===== config.mk =====
export PLATFORM = asap7
export DESIGN_NAME = tmds_channel_decoder
export DESIGN_NICKNAME = d
export VERILOG_FILES = /design/src/rtl/tmds_channel_decoder.sv
export SDC_FILE = /design/constraint.sdc
export NUM_CORES = 1
export LEC_CHECK = 0
export BUFFER_PORTS_ARGS = -buffer_cell BUFx2_ASAP7_75t_R
export CORE_ASPECT_RATIO = 0.8
export CORE_MARGIN = 1.5
export CORE_UTILIZATION = 50
export CORNER = TC
export DETAILED_ROUTE_END_ITERATION = 12
export PLACE_DENSITY = 0.78
export SLEW_MARGIN = 20
export SYNTH_ARGS = -nofsm -noshare
export SYNTH_HDL_FRONTEND = slang
export SYNTH_SLANG_ARGS = --single-unit

===== constraint.sdc =====
# times in ps, capacitances in fF
create_clock -name i_pix_clk -period 535 [get_ports i_pix_clk]
set_input_delay 53.5 -clock i_pix_clk [delete_from_list [all_inputs] [get_ports i_pix_clk]]
set_output_delay 53.5 -clock i_pix_clk [all_outputs]
set_load 5 [all_outputs]

===== src/rtl/tmds_channel_decoder.sv =====
// TMDS receive channel: 10b symbol decode plus word-alignment (bitslip) FSM.
// One instance per channel; outputs are registered with one cycle of latency.
module tmds_channel_decoder #(
   parameter int unsigned WINDOW       = 2048,
   parameter int unsigned LOCK_TOKENS  = 128,
   parameter int unsigned SETTLE       = 16,
   parameter int unsigned LOSS_TIMEOUT = 4096
) (
   input  logic       i_pix_clk,
   input  logic       i_rst,
   input  logic [9:0] i_symbol,
   output logic [7:0] o_data,
   output logic       o_de,
   output logic [1:0] o_ctrl,
   output logic       o_bitslip,
   output logic       o_locked,
   output logic [3:0] o_slip_count
);

   localparam int unsigned WIN_W  = (WINDOW > 1)       ? $clog2(WINDOW)        : 1;
   localparam int unsigned TOK_W  = $clog2(LOCK_TOKENS + 1);
   localparam int unsigned SET_W  = (SETTLE > 1)       ? $clog2(SETTLE)        : 1;
   localparam int unsigned LOSS_W = (LOSS_TIMEOUT > 1) ? $clog2(LOSS_TIMEOUT)  : 1;

   localparam logic [1:0] ST_SEARCH = 2'd0;
   localparam logic [1:0] ST_SLIP   = 2'd1;
   localparam logic [1:0] ST_WAIT   = 2'd2;
   localparam logic [1:0] ST_LOCKED = 2'd3;

   logic [1:0]        state, state_nxt;
   logic [WIN_W-1:0]  win_cnt, win_nxt;
   logic [TOK_W-1:0]  tok_cnt, tok_nxt;
   logic [SET_W-1:0]  set_cnt, set_nxt;
   logic [LOSS_W-1:0] loss_cnt, loss_nxt;
   logic [3:0]        slip_cnt_nxt;
   logic              bitslip_nxt;

   logic              is_tok;
   logic [1:0]        tok_val;
   logic [7:0]        t;
   logic [7:0]        x;
   logic [7:0]        data_dec;

   // Classify the symbol and undo the TMDS transition-minimising encode.
   always_comb begin
      is_tok  = 1'b1;
      tok_val = 2'b00;
      case (i_symbol)
         10'b1101010100: tok_val = 2'b00;
         10'b0010101011: tok_val = 2'b01;
         10'b0101010100: tok_val = 2'b10;
         10'b1010101011: tok_val = 2'b11;
         default:        is_tok  = 1'b0;
      endcase
      t = i_symbol[9] ? ~i_symbol[7:0] : i_symbol[7:0];
      x = t ^ {t[6:0], 1'b0};
      data_dec = i_symbol[8] ? {x[7:1], t[0]} : {~x[7:1], t[0]};
   end

   // Alignment FSM next-state and counter updates.
   always_comb begin
      state_nxt    = state;
      win_nxt      = win_cnt;
      tok_nxt      = tok_cnt;
      set_nxt      = set_cnt;
      loss_nxt     = loss_cnt;
      slip_cnt_nxt = o_slip_count;
      bitslip_nxt  = 1'b0;
      case (state)
         ST_SEARCH: begin
            // Lock is tested first so it wins over a coincident window end.
            if (tok_cnt == TOK_W'(LOCK_TOKENS)) begin
               state_nxt = ST_LOCKED;
               loss_nxt  = '0;
            end else if (win_cnt == WIN_W'(WINDOW - 1)) begin
               state_nxt   = ST_SLIP;
               bitslip_nxt = 1'b1;
               if (o_slip_count != 4'hF) slip_cnt_nxt = o_slip_count + 4'd1;
            end else begin
               win_nxt = win_cnt + WIN_W'(1);
               if (is_tok) tok_nxt = tok_cnt + TOK_W'(1);
            end
         end
         ST_SLIP: begin
            state_nxt = ST_WAIT;
            set_nxt   = '0;
         end
         ST_WAIT: begin
            if (set_cnt == SET_W'(SETTLE - 1)) begin
               state_nxt = ST_SEARCH;
               win_nxt   = '0;
               tok_nxt   = '0;
            end else begin
               set_nxt = set_cnt + SET_W'(1);
            end
         end
         ST_LOCKED: begin
            if (is_tok) begin
               loss_nxt = '0;
            end else if (loss_cnt == LOSS_W'(LOSS_TIMEOUT - 1)) begin
               state_nxt = ST_SEARCH;
               win_nxt   = '0;
               tok_nxt   = '0;
               loss_nxt  = '0;
            end else begin
               loss_nxt = loss_cnt + LOSS_W'(1);
            end
         end
         default: state_nxt = ST_SEARCH;
      endcase
   end

   // FSM state, counters and alignment status outputs.
   always_ff @(posedge i_pix_clk) begin
      if (i_rst) begin
         state        <= ST_SEARCH;
         win_cnt      <= '0;
         tok_cnt      <= '0;
         set_cnt      <= '0;
         loss_cnt     <= '0;
         o_bitslip    <= 1'b0;
         o_locked     <= 1'b0;
         o_slip_count <= 4'd0;
      end else begin
         state        <= state_nxt;
         win_cnt      <= win_nxt;
         tok_cnt      <= tok_nxt;
         set_cnt      <= set_nxt;
         loss_cnt     <= loss_nxt;
         o_bitslip    <= bitslip_nxt;
         o_locked     <= (state_nxt == ST_LOCKED);
         o_slip_count <= slip_cnt_nxt;
      end
   end

   // Decoded pixel/control outputs; data is only passed while aligned.
   always_ff @(posedge i_pix_clk) begin
      if (i_rst) begin
         o_data <= 8'd0;
         o_de   <= 1'b0;
         o_ctrl <= 2'b00;
      end else if (is_tok) begin
         o_data <= 8'd0;
         o_de   <= 1'b0;
         o_ctrl <= tok_val;
      end else if (state == ST_LOCKED) begin
         o_data <= data_dec;
         o_de   <= 1'b1;
      end else begin
         o_data <= 8'd0;
         o_de   <= 1'b0;
      end
   end

endmodule


======== After elaboration in Yosys (flattened, before gate mapping) ========
Cells that the tools add are included.
storage, ports and cells
  logic and storage cells ................. 87
  output and inout port bits .............. 17
  flip-flop bits (word level) ............. 54
  input bits .............................. 12
cells by class
  equal/unequal tests ..................... 21
  bitwise operators ....................... 6
  mux-type cells .......................... 31
  $add $sub $neg .......................... 5
  reduce and logical (&&, ||, !) cells .... 13
operators by type and width
  operator                 number
  $mux W8                  8
  $mux W11                 5
  $mux W12                 3
  $pmux W11 S3             1
  $pmux W12 S2             1
  $pmux W8 S3              1
  $eq A10 B10 Y1 const B   2
  $ne A2 B2 Y1 const B     8
  $add A12 B1 Y12 const B  1
  $eq A12 B12 Y1 const B   1
  $add A11 B1 Y11 const B  1
  $eq A11 B11 Y1 const B   1
  $eq A10 B8 Y1 const B    1
  $eq A10 B9 Y1 const B    1
  $mux W2                  5
  $add A4 B1 Y4 const B    2
  $add A8 B1 Y8 const B    1
  $eq A8 B8 Y1 const B     1
  $not A8 Y8               1
  $pmux W2 S4              1
  $pmux W4 S2              1
  $xor A8 B8 Y8            1
  $not A7 Y7               1
  $reduce_and A7 Y1        1
  17 further kinds         26

======== Longest topological paths before layout ========
Gate-level depths: netlist of the first run.
  word-level depth ........................ 7
  depth in mapped cells ................... 7
  mapped depth without buffers ............ 6

======== Worst setup path before layout of the first run ========
OpenSTA, ideal clock, no wires.
  kind .................................... flip-flop to flip-flop
  start ................................... register loss_cnt[3]
  end ..................................... register win_cnt[2]
  required time ........................... 515.1 ps
  buffers on the path ..................... 1
  period minus slack after synthesis ...... 342.1 ps
  cell stages (with the launch flop) ...... 8
  library setup time ...................... 19.9 ps
  setup slack ............................. 192.9 ps
  data arrival time ....................... 322.1 ps
  cells stage by stage .................... DFFHQNx1 -> OR4x1 -> OR5x1 -> NOR3x1 -> AO31x2 -> BUFx3 -> AND4x1 -> OA31x2
on the way
  word-level cells in the longest chain between the ends .. 3
ends and longest elaborated chain
  item                         RTL line  RTL
  start: declaration           34        logic [LOSS_W-1:0] loss_cnt, loss_nxt;
  start signal: assignment     129       loss_cnt <= loss_nxt;
  $eq A12 B12 Y1               100       end else if (loss_cnt == LOSS_W'(LOSS_TIMEOUT - 1)) begin
  $ne A2 B2 Y1 (no line)       --
  $reduce_and A6 Y1 (no line)  --
  end signal: assignment       126       win_cnt <= win_nxt;
  end: declaration             31        logic [WIN_W-1:0] win_cnt, win_nxt;
Every way passes these cells.
A chain may end at the register's enable or synchronous reset.

======== Worst setup path in the final report of the first run ========
  start ................................... register state[1]
  end ..................................... register tok_cnt[2]
on the way
  word-level cells in the longest chain between the ends .. 3
  elaborated cells on any way between the ends .. 12
  classes of those cells .................. eq/ne (8); mux (1); reduce/logical (3)
ends and longest elaborated chain
  item                                                                 RTL line  RTL
  start: declaration                                                   30        logic [1:0] state, state_nxt;
  start signal: assignment                                             125       state <= state_nxt;
  $eq A2 B2 Y1 / $logic_not A2 Y1 (equally long branches)              69        case (state)
  $ne A2 B2 Y1 (no line) / $reduce_bool A3 Y1 (equally long branches)  --
  $reduce_and A7 Y1 (no line)                                          --
  end signal: assignment                                               127       tok_cnt <= tok_nxt;
  end: declaration                                                     32        logic [TOK_W-1:0] tok_cnt, tok_nxt;
Several ways; a longest one is shown, not always the timed one.

==> results by stage, run 1 <==
Route:
- Using the TritonRoute via totals, the vias-per-cell ratio works out to roughly 7.4.
- The first detailed-routing pass ran for 5 iterations.
- The final routed wirelength across all metal layers is 849 um.
- The routed length per instance is 1.87 um.
- The total vias in the final route is 3350.
- The initial DRC count is 72.
- After detailed routing, the number of remaining DRC violations is 0.
- The number of nets with antenna violations after detailed routing is 0.

Cells and area:
- Relative to the synthesized area, the layout overhead comes to 7.41%.
- The final-stage net count is 403.
- Measured on the finished design, the core utilization comes to 0.555.
- The number of antenna diodes in the final layout is 0.
- In the final layout, the share of cells above drive strength 1 is 0.316.
- The number of fill cells is 453.
- Leaving out fill and tap cells, the most frequent cells in the layout are 54 x DFFHQNx1_ASAP7_75t_R, 52 x INVx1_ASAP7_75t_R, 30 x NOR2x1_ASAP7_75t_R.
- The commonest non-fill, non-tap cell in the layout is DFFHQNx1_ASAP7_75t_R.

Synth:
- The compound-cell area share of the yosys netlist was 0.186.
- The synthesized design contains 54 register bits.
- The synthesized instance count is 371.
- For this run, the register share of the synthesized area comes to 0.339.
- The net count after synthesis is between 300 and 400.
- By area, the combinational part of the netlist is dominated by simple AND/OR/NAND/NOR gates.
- The cell area after technology mapping is 46.5 um^2.
- Of the total synthesized cell area, the portion taken by AND, OR, NAND and NOR gates is 0.335.
- In the synthesized netlist the async set-or-reset flop fraction comes to 0.
- A synthesized cell averages roughly 0.13 um^2.
- Among all flip-flop cells after synthesis, the most frequent one is DFFHQNx1_ASAP7_75t_R.
- The adder-cell area share of the yosys netlist is 0.
- Synthesis instantiated 31 different standard cells from the library.
- For this run, the number of Yosys warnings is 1.
- The xor and xnor fraction of the mapped netlist area is 0.0621.

Floorplan:
- The row count is 31.
- In this run the horizontal extent of the chip is 13.8 um.
- The initial core utilization is 0.517.
- The die is 11.6 um tall.
- The region available for standard cell placement spans 89.9 um^2.
- The top-level port count is 29.
- The die outline area is between 150 and 200 um^2.

Critical path:
- The end of the worst register-to-register path is tok_cnt[2]$_SDFFE_PP0P_.
- The signal on the critical path passes through NAND2x1 > OR4x1 > NAND2x1 > OA31x2 > OA31x2.
- The instance count on the critical path is 5.
- The reg-to-reg startpoint is state[1]$_SDFF_PP0_.
- The highest fanout seen on the critical path is 23.
- The data arrival at the endpoint of the critical path is 432 ps.
- The critical setup path kind is flop to flop.
- The kind of cell with the highest combined delay on the critical path is simple AND/OR/NAND/NOR gates.
- The worst setup path is launched from a flop.
- The count of buffering cells on the critical path with inverters included is 0.
- The logic depth of the worst register-to-register path is 5.
- The worst stage delay on the critical path is 125 ps.
- The register-to-register setup slack is 150 ps.
- The kind of end point of the critical path is a flop.
- The slowest stage of the critical path belongs to the cell DFFHQNx1_ASAP7_75t_R.
- The required time at the worst-slack endpoint is 583 ps.

Power and ir drop:
- The areal power density over the cells is 3970 nW/um^2.
- Summed over all cells, the static leakage comes to between 0.04 and 0.05 uW.
- The worst vdd rail ir drop is 2.23 mV.

CTS:
- The total clock sinks is 54.
- The clock reaches the later pin of the worst-skew pair after ~60 ps.
- The clock buffer count from CTS is 5.
- Gates resized during post-CTS repair numbered 0.
- The deepest level of the CTS H-tree is 2.
- The maximum clock path buffer count is 2.
- The post-CTS clock slew at the launch and capture registers of the worst setup and hold paths is 28 ps.
- The TritonCTS clock tree is built.
- The number of hold buffers added after CTS was 0.
- The buffer cell driving the clock tree root is BUFx4_ASAP7_75t_R.
- Post-CTS timing repair inserted 0 buffers for setup.

Min path:
- The worst hold path begins at i_symbol[7].
- The tightest min-delay check is of the input port to flop type.
- The number of cells on the worst hold path is 3.
- The path with the worst hold slack has its endpoint at o_data[7]$_SDFF_PP0_.

Global routing:
- The number of global-route vias before repair was 3084.
- Global routing finished with a remaining overflow of 0.
- The first-pass GRT wire length is around 1400 um.
- The maximum number of pins on one net before global-route repair is 24.
- For this run, the total global-route usage over all layers was measured as 0.0641.

Timing:
- The number of setup violations in the final report is 0.
- The period utilization is 0.719.
- The worst clock skew is 4.17 ps.
- Across all hold checks on the routed design, the worst slack comes to 24.9 ps.
- The actual transition at the worst max-transition pin is 166 ps.
- Timing would allow up to about 2.6 GHz.
- The final number of max-transition violations is 0.
- Setup repair after global routing left no endpoint under its margin.
- The sum of negative setup slack is 0 ps.
- The hold violation count in the final report is 0.
- The post-layout minimum cycle time is 385 ps.
- Headroom to the max-slew limit came out at 0.480.

Flow run:
- Across the run, the number of max-cap violations was 0.

Run status:
- The run finished with clean final reports.

Placement:
- The routability-driven placement congestion ratio is 0.517.
- The number of buffers added on ports is 28.
- The sum of net half-perimeters after detailed placement is 613 um.
Yosys cell counts (all sizes together) (14+ instances only):
cell type / number / area [um^2]
OA21: 18 / 1.84
NOR2: 30 / 2.62
INV: 52 / 2.27
BUF: 17 / 1.36
OR3: 20 / 1.75
DFFHQN: 54 / 15.7
AND2: 21 / 1.84
XNOR2: 15 / 2.41
AND4: 28 / 2.86
OR4: 19 / 1.94
NAND2: 14 / 1.22
area by class of cell:
| class | count | area (um^2) | share of cell area |
|---|---|---|---|
| Multi-Input combinational cell | 248 | 27.1 | 0.543 |
| Timing Repair Buffer | 30 | 2.22 | 0.0444 |
| Tap cell | 62 | 1.81 | 0.0362 |
| Clock buffer | 6 | 0.627 | 0.0126 |
| Sequential cell | 54 | 15.7 | 0.316 |
| Clock inverter | 2 | 0.146 | 0.00292 |
| Inverter | 52 | 2.27 | 0.0456 |
per-stage QoR:
step | setup WS (ps) | total power (uW) | area (um^2) | cells
after floorplan | 193 | 138 | 46.5 | 371
after global placement | 162 | 142 | 49.1 | 446
after detailed placement | 156 | 142 | 49.1 | 446
after CTS | 155 | 198 | 49.9 | 454
after global routing | 138 | 202 | 49.9 | 454
final | 150 | 198 | 49.9 | 454
how the worst max path moves through the flow:
| stage | from | to | slack, ps |
|---|---|---|---|
| after floorplan | loss_cnt[3]$_SDFFE_PP0P_ | win_cnt[2]$_SDFFE_PP0P_ | 193 |
| after global placement | win_cnt[3]$_SDFFE_PP0P_ | tok_cnt[2]$_SDFFE_PP0P_ | 162 |
| after detailed placement | state[1]$_SDFF_PP0_ | tok_cnt[2]$_SDFFE_PP0P_ | 156 |
| after CTS | state[1]$_SDFF_PP0_ | win_cnt[4]$_SDFFE_PP0P_ | 155 |
| after global routing | state[1]$_SDFF_PP0_ | win_cnt[4]$_SDFFE_PP0P_ | 138 |
| final | state[1]$_SDFF_PP0_ | tok_cnt[2]$_SDFFE_PP0P_ | 150 |
kinds of logic after synthesis:
logic type                after synthesis
xor gates and xnor gates               18
DFF                                    54
buffers and inverters                  69
and+or+nand+nor                       165
AOI/OAI and AO/OA                      65
per-layer routing:
layer  wire length (um)  vias to the layer above  GRT usage
M5                   24                        0     0.0173
M2                  345                     1803      0.149
M3                  413                      173      0.125
M1                    -                     1342          -
M7                    0                        -          0
M6                    0                        0          0
M4                   66                       32     0.0191
worst register-to-register path: cells and delay by family (launching register included):
| family | cells | stage delay, ps |
|---|---|---|
| and+or+nand+nor | 3 | 164 |
| DFF | 1 | 125 |
| AOI/OAI and AO/OA | 2 | 84 |
registers in the layout, indices dropped and copies added (netlist names):
register and cells:
o_slip_count 4, set_cnt 4, o_data 8, o_locked 1, loss_cnt 12, tok_cnt 8, o_ctrl 2, state 2
o_de 1, o_bitslip 1, win_cnt 11
power breakdown:
group          internal [uW]  switching (uW)
registers                120            1.15
logic                   7.94            7.98
clock network           22.1            39.1
No activity file was read; power rests on OpenSTA's default activity.
==> inputs of run 2 (changes only) <==
--- a/config.mk
+++ b/config.mk
@@ -11,7 +11,7 @@
 export CORE_UTILIZATION = 50
 export CORNER = TC
 export DETAILED_ROUTE_END_ITERATION = 12
-export PLACE_DENSITY = 0.78
+export PLACE_DENSITY = 0.81
 export SLEW_MARGIN = 20
 export SYNTH_ARGS = -nofsm -noshare
 export SYNTH_HDL_FRONTEND = slang
==> constraint.sdc (replaced) <==
# times in ps, capacitances in fF
create_clock -name i_pix_clk -period 349 [get_ports i_pix_clk]
set_input_delay 34.9 -clock i_pix_clk [delete_from_list [all_inputs] [get_ports i_pix_clk]]
set_output_delay 34.9 -clock i_pix_clk [all_outputs]
set_load 5 [all_outputs]
==> run 2 against run 1 <==
Via count grew 0.69%. Non-clock buffer count grew 18. Global-route usage about the same. Final cell count rose by 3.7%. Core utilization grew 2.0 points. Critical path depth is 2 higher. Hold slack worse by 19 ps. Clock-buffer cell count rose by 1. Sequential cell count is the same. Cell area up 3.7%. Highest routed layer unchanged. Die area unchanged.
==> results by stage, run 2 (same netlist as run 1, synthesis figures left out) <==
Route:
- The routed length per instance is 1.80 um (-3.7%).
- The number of nets with antenna violations after detailed routing is 0 (unchanged).
- The final routed wirelength across all metal layers is 848 um (-0.12%).
- The wire length on M4 is 72 um (+9.1%).
- The routed length on M2 is 346 um (+0.29%).
- The routed length on M3 was 404 um (-2.2%).
- The initial DRC count is 79 (+9.7%).
- The total vias in the final route was 3373 (+0.69%).
- The per-cell via count in the routed design is 7.16 (-2.9%).
- The number of remaining DRC errors is 0 (unchanged).
- The uppermost metal layer occupied by signal nets is M5.
- The first-pass detailed-route iteration total is 3 (-2).

Critical path:
- Walking the worst path, the cells encountered are OR4x1 > OR5x1 > OR3x1 > OA31x2 > BUFx3 > OA21x2 > OR3x1.
- The worst setup path is launched from a flop.
- The highest fanout seen on the critical path is 13 (-43%).
- The worst stage delay on the critical path came to 63 ps (-62 ps).
- The kind of end point of the critical path is a flop.
- The required time at the worst-slack endpoint is 407 ps (-175 ps).
- The cell that appears most often on the critical path is OR3x1_ASAP7_75t_R.
- The data arrival at the endpoint of the critical path is 395 ps (-37 ps).
- The critical path is of the flop to flop type.
- The slowest stage cell on the critical path is DFFHQNx1_ASAP7_75t_R.

Placement:
- The number of buffers added on ports is 28 (unchanged).
- The routability-driven placement congestion ratio came to 0.521 (+0.81%).
- The setup slack after placement is 17.2 ps (-139 ps).
- The sum of net half-perimeters after detailed placement is 619 um (+1.1%).

Power and ir drop:
- The total leakage power came to 0.0504 uW (+8.6%).
- The areal power density over the cells is 6270 nW/um^2 (+58%).
- The worst vdd rail ir drop was 3.55 mV (+59%).

Global routing:
- The residual overflow from global routing is 0 (unchanged).
- The first-pass GRT wire length is 1400 um (-0.36%).
- The maximum number of pins on one net before global-route repair was 30 (+25%).
- The overall routing resource usage came to 0.0638 (-0.000362).
- The number of global-route vias before repair is 3122 (+1.2%).

Timing:
- The maximum achievable frequency was 2.97 GHz (+14%).
- The smallest hold slack was 6.18 ps (-18.7 ps).
- The worst clock skew was 4.51 ps (+0.346 ps).
- Setup repair after global routing left no endpoint under its margin.
- The headroom to the max-slew limit is 0.649 (+0.170).
- The hold violation count in the final report was 0 (unchanged).
- The final number of max-transition violations is 0 (unchanged).
- The number of setup violations in the final report is 0 (unchanged).
- The sum of negative setup slack is 0 ps (unchanged).
- The period utilization came to 0.966 (+0.246).
- The post-layout minimum cycle time came to 337 ps (-47.7 ps).
- The worst setup slack after layout was 12.0 ps (-138 ps).
- The actual transition at the worst max-transition pin was 112 ps (-54.3 ps).

Floorplan:
- The initial core utilization was 0.517 (unchanged).
- The row count is 31 (unchanged).
- The x dimension of the die is 13.8 um (unchanged).
- The die boundary height came to 11.6 um (unchanged).
- The top-level port count is 29 (unchanged).
- The total core area is 89.9 um^2 (unchanged).
- The die outline area came to 160 um^2 (unchanged).

CTS:
- The number of hold-repair buffers added at the cts stage is 0 (unchanged).
- TritonCTS built the clock tree.
- The post-CTS clock slew at the launch and capture registers of the worst setup and hold paths was 30 ps (about the same).
- The post-cts resize count is 0 (unchanged).
- The clock buffer count from CTS is 5 (unchanged).
- The total clock sinks is 54 (unchanged).
- The deepest level of the CTS H-tree came to 2 (unchanged).
- The number of post-CTS setup repair buffers is 0 (unchanged).
- The maximum clock path buffer count is 2 (unchanged).
- The buffer cell driving the clock tree root is BUFx4_ASAP7_75t_R.
- The clock latency of the later-clocked register in the worst-skew pair is 60 ps (about the same).

Cells and area:
- The flip-flop count of the largest register, all copies and words added is 12 (unchanged).
- The library cell used most frequently in the layout, excluding fill and tap cells, is DFFHQNx1_ASAP7_75t_R.
- The area growth from synthesis to final layout is 11.3%.
- The final-stage net count was 421 (+4.5%).
- The diode insertion count for antenna repair is 0 (unchanged).
- loss_cnt holds more flip-flops than any other register.
- The largest registers in the layout are loss_cnt: 12 flops, win_cnt: 11 flops.
- The proportion of layout cells with a drive suffix above 1 is 0.345 (+0.0284).
- Leaving out fill and tap cells, the most frequent cells in the layout are 54 x DFFHQNx1_ASAP7_75t_R, 52 x INVx1_ASAP7_75t_R, 30 x NOR2x1_ASAP7_75t_R.

Run status:
- The run finished with clean final reports.

Flow run:
- The max-capacitance violation count is 0 (unchanged).

Min path:
- The path class of the lowest-slack min-delay path is input port to flop.
run 2: worst max-delay path: cells and delay by family (launching register included):
family,cells,cell delay (ps)
compound gates,2,69
flops,1,63
simple gates,4,164
buf+inv,1,37
run 2: final timing paths:
check	slack (ps)	cells after the start	endpoint	start
worst max-delay path	12	7	win_cnt[1]$_SDFFE_PP0P_	loss_cnt[5]$_SDFFE_PP0P_
worst min-delay path	6	3	o_data[7]$_SDFF_PP0_	i_symbol[7]
worst max register to register	12	7	win_cnt[1]$_SDFFE_PP0P_	loss_cnt[5]$_SDFFE_PP0P_
worst min register to register	56	1	set_cnt[2]$_SDFFE_PP0P_	set_cnt[3]$_SDFFE_PP0P_
run 2: layer usage:
metal / global-route usage / vias up
M1: - / 1377
M2: 0.148 / 1780
M3: 0.124 / 185
M4: 0.0206 / 31
M5: 0.0173 / 0
M6: 0 / 0
M7: 0 / -
run 2: layout make-up:
class	count	area, um^2
Fill cell	450	38.2
Multi-Input combinational cell	248	27.1
Sequential cell	54	15.7
Timing Repair Buffer	48	3.79
Inverter	52	2.27
Tap cell	62	1.81
Clock buffer	7	1.02
run 2: power breakdown:
| part | switching (uW) | total, uW | internal, uW |
|---|---|---|---|
| Clock | 56.8 | 114 | 57.5 |
| Sequential | 1.75 | 185 | 183 |
| Combinational | 12.1 | 24.8 | 12.6 |
| Total | 70.6 | 324 | 253 |
run 2: through the flow:
step	instances	utilization	cell area, um^2	total power (uW)
4_1_cts	471	0.575	51.7	325
6_report	471	0.575	51.7	324
3_3_place_gp	464	0.564	50.7	218
5_1_grt	471	0.575	51.7	330
3_5_place_dp	464	0.564	50.7	218
2_1_floorplan	371	-	46.5	212
==> inputs of run 3 (changes only) <==
--- a/config.mk
+++ b/config.mk
@@ -11,7 +11,7 @@
 export CORE_UTILIZATION = 50
 export CORNER = TC
 export DETAILED_ROUTE_END_ITERATION = 12
-export PLACE_DENSITY = 0.81
+export PLACE_DENSITY = 0.73
 export SLEW_MARGIN = 20
 export SYNTH_ARGS = -nofsm -noshare
 export SYNTH_HDL_FRONTEND = slang
==> run 3 against run 2 <==
Combinational power barely moved. Clock power fell by 24%. Maximum frequency rose by 0.14%. Non-clock buffer count fell by 1. Power fell by 8.6%. Highest routed layer unchanged. First-iteration DRC count rose by 13%. Worst setup slack improved by 0.46 ps. Sequential share of layout area rose by 0.25 points.
==> results by stage, run 3 (same netlist as run 1, synthesis figures left out) <==
Global routing:
- The residual overflow from global routing is 0 (unchanged).
- The first-pass GRT wire length is 1380 um (-1.1%).
- The number of global-route vias before repair came to 3110 (-0.38%).
- The maximum number of pins on one net before global-route repair was 26 (-13%).
- The overall routing resource usage is 0.0628 (-0.000946).

Route:
- The total vias in the final route is 3302 (-2.1%).
- The per-cell via count in the routed design is 7.04 (-1.7%).
- The routed length per instance is 1.74 um (-3.4%).
- The routed length on M2 came to 348 um (+0.58%).
- The final routed wirelength across all metal layers is 816 um (-3.8%).
- The initial DRC count came to 89 (+13%).
- The routed length on M3 came to 380 um (-5.9%).
- The first-pass detailed-route iteration total is 4 (+1).
- The wire length on M4 came to 60 um (-17%).
- The uppermost metal layer occupied by signal nets is M5.
- The number of remaining DRC errors is 0 (unchanged).
- The number of nets with antenna violations after detailed routing is 0 (unchanged).

CTS:
- The number of post-CTS setup repair buffers was 0 (unchanged).
- The number of hold-repair buffers added at the cts stage was 0 (unchanged).
- The buffer cell driving the clock tree root is BUFx4_ASAP7_75t_R.
- The post-cts resize count came to 0 (unchanged).
- The post-CTS clock slew at the launch and capture registers of the worst setup and hold paths came to 28 ps (about the same).
- The clock buffer count from CTS was 5 (unchanged).
- The deepest level of the CTS H-tree is 2 (unchanged).
- The clock latency of the later-clocked register in the worst-skew pair came to 60 ps (about the same).
- The maximum clock path buffer count is 2 (unchanged).
- The total clock sinks was 54 (unchanged).
- TritonCTS built the clock tree.

Timing:
- The sum of negative setup slack is 0 ps (unchanged).
- The final number of max-transition violations is 0 (unchanged).
- The number of setup violations in the final report is 0 (unchanged).
- The hold violation count in the final report is 0 (unchanged).
- The headroom to the max-slew limit is 0.650 (about the same).
- The worst clock skew came to 4.81 ps (+0.297 ps).
- The actual transition at the worst max-transition pin is 112 ps (-0.0101 ps).
- The maximum achievable frequency is 2.97 GHz (+0.14%).
- The worst setup slack after layout came to 12.5 ps (+0.456 ps).
- The period utilization is 0.964 (-0.00131).
- The post-layout minimum cycle time is 337 ps (-0.456 ps).
- Setup repair after global routing left no endpoint under its margin.

Critical path:
- The highest fanout seen on the critical path came to 13 (unchanged).
- The worst stage delay on the critical path is 64 ps (about the same).
- The required time at the worst-slack endpoint was 407 ps (about the same).
- The logic depth of the worst register-to-register path is 7 (unchanged).
- The critical setup path kind is flop to flop.
- The data arrival at the endpoint of the critical path is 395 ps (about the same).
- In this run the critical register-to-register path is launched from loss_cnt[5]$_SDFFE_PP0P_.
- The count of buffering cells on the critical path with inverters included came to 1 (unchanged).
- The cell type with the highest occurrence count on the critical path is OR3x1_ASAP7_75t_R.
- In this design, the largest share of critical-path delay is due to simple AND/OR/NAND/NOR gates.
- The register-to-register setup slack is 12 ps (about the same).
- The slowest stage of the critical path belongs to the cell DFFHQNx1_ASAP7_75t_R.
- The worst register-to-register path ends at win_cnt[5]$_SDFFE_PP0P_.
- STA classifies the critical path endpoint as a flop.
- Traced cell by cell, the critical path runs through OR4x1 > OR5x1 > OR3x1 > OA31x2 > BUFx3 > OA21x2 > OR3x1.
- STA classifies the critical path startpoint as a flop.

Placement:
- The sum of net half-perimeters after detailed placement is 608 um (-1.8%).
- The number of buffers added on ports is 28 (unchanged).
- The setup slack after placement is 15.8 ps (-1.39 ps).
- The routability-driven placement congestion ratio is 0.529 (+1.5%).

Cells and area:
- The final core utilization was 0.570 (-0.00470).
- The flip-flop count of the largest register, all copies and words added came to 12 (unchanged).
- In the final layout, the registers with the most flip-flops are loss_cnt: 12 flops, win_cnt: 11 flops.
- Leaving out fill and tap cells, the most frequent cells in the layout are 54 x DFFHQNx1_ASAP7_75t_R, 52 x INVx1_ASAP7_75t_R, 30 x NOR2x1_ASAP7_75t_R.
- The number of fill cells is 485 (+7.8%).
- The area growth from synthesis to final layout is 10.4%.
- The diode insertion count for antenna repair was 0 (unchanged).
- The final-stage net count is 420 (-0.24%).
- Leaving out fill and tap cells, the most frequent cell in the layout is DFFHQNx1_ASAP7_75t_R.
- The register bank with the most flops is loss_cnt.
- The proportion of layout cells with a drive suffix above 1 was 0.342 (-0.00322).

Floorplan:
- The x dimension of the die is 13.8 um (unchanged).
- The total core area was 89.9 um^2 (unchanged).
- The row count is 31 (unchanged).
- The die outline area was 160 um^2 (unchanged).
- The die boundary height is 11.6 um (unchanged).
- The initial core utilization is 0.517 (unchanged).
- The top-level port count is 29 (unchanged).

Flow run:
- The max-capacitance violation count is 0 (unchanged).

Run status:
- The run finished with clean final reports.

Power and ir drop:
- The relative contribution of the clock network to total power was 0.291 (-0.061).
- The net switching power came to 68.5 uW (-3.0%).
- The power share of the sequential group is 0.625 (+0.054).
- The worst vdd rail ir drop was 3.12 mV (-12%).
- The switching portion of total power was 0.231 (+0.0134).
- The areal power density over the cells came to 5770 nW/um^2 (-7.9%).
- The combinational share of power is 0.084 (+0.008).
- The total leakage power came to 0.0498 uW (-1.3%).
- The internal power of the cells came to 228 uW (-10%).

Min path:
- The worst hold path belongs to the class input port to flop.
- The worst min-delay path endpoint is o_slip_count[3]$_SDFFE_PP0P_.
- The startpoint of the most critical hold path is i_rst.
- The number of cells on the worst hold path is 2 (-1).
==> run 3: changes by cell type in the layout (fill, tap and decap cells not counted) <==
| cell | change |
|---|---|
| BUFx3_ASAP7_75t_R | -2 |
| BUFx4f_ASAP7_75t_R | +1 |
| BUFx6f_ASAP7_75t_R | +1 |
| BUFx24_ASAP7_75t_R | -1 |
| BUFx2_ASAP7_75t_R | -1 |
==> run 3: area by class of cell <==
cell class              instances  area, um^2  share of cell area
flip-flops and latches         54        15.7               0.307
multi-input cells             248        27.1               0.528
repair buffers                 47        3.76              0.0733
clock buffers                   6       0.627              0.0122
well taps                      62        1.81              0.0352
inverters                      52        2.27              0.0443
==> run 3: per-layer routing <==
metal  vias up  global-route usage
M4          32              0.0187
M2        1727               0.148
M1        1374                   -
M3         169               0.119
M6           0                   0
M7           -                   0
M5           0              0.0189
==> run 3: worst max path at each step <==
stage / startpoint / cells after the start / slack [ps] / endpoint
5_1_grt: loss_cnt[5]$_SDFFE_PP0P_ / 7 / 4 / win_cnt[5]$_SDFFE_PP0P_
6_report: loss_cnt[5]$_SDFFE_PP0P_ / 7 / 12 / win_cnt[5]$_SDFFE_PP0P_
4_1_cts: loss_cnt[5]$_SDFFE_PP0P_ / 7 / 12 / win_cnt[5]$_SDFFE_PP0P_
3_5_place_dp: loss_cnt[5]$_SDFFE_PP0P_ / 7 / 16 / win_cnt[6]$_SDFFE_PP0P_
3_3_place_gp: loss_cnt[5]$_SDFFE_PP0P_ / 7 / 20 / win_cnt[6]$_SDFFE_PP0P_
2_1_floorplan: loss_cnt[3]$_SDFFE_PP0P_ / 7 / 7 / win_cnt[2]$_SDFFE_PP0P_
==> run 3: power by group through the flow <==
stage / Sequential, uW / Combinational, uW / Clock (uW)
5_1_grt: 185 / 25.9 / 91.6
2_1_floorplan: 193 / 19.1 / 0
6_report: 185 / 24.8 / 86.2
3_3_place_gp: 193 / 24.5 / 0
3_5_place_dp: 193 / 24.8 / 0
4_1_cts: 185 / 24.9 / 87.2
==> run 3: stage by stage <==
stage	total power, uW	area, um^2	hold slack [ps]	std cells
after CTS	297	51.3	6.61	469
after global placement	218	50.7	56.3	463
after global routing	303	51.3	6.92	469
after detailed placement	218	50.7	56.8	463
final	296	51.3	7.59	469
after floorplan	212	46.5	51.4	371
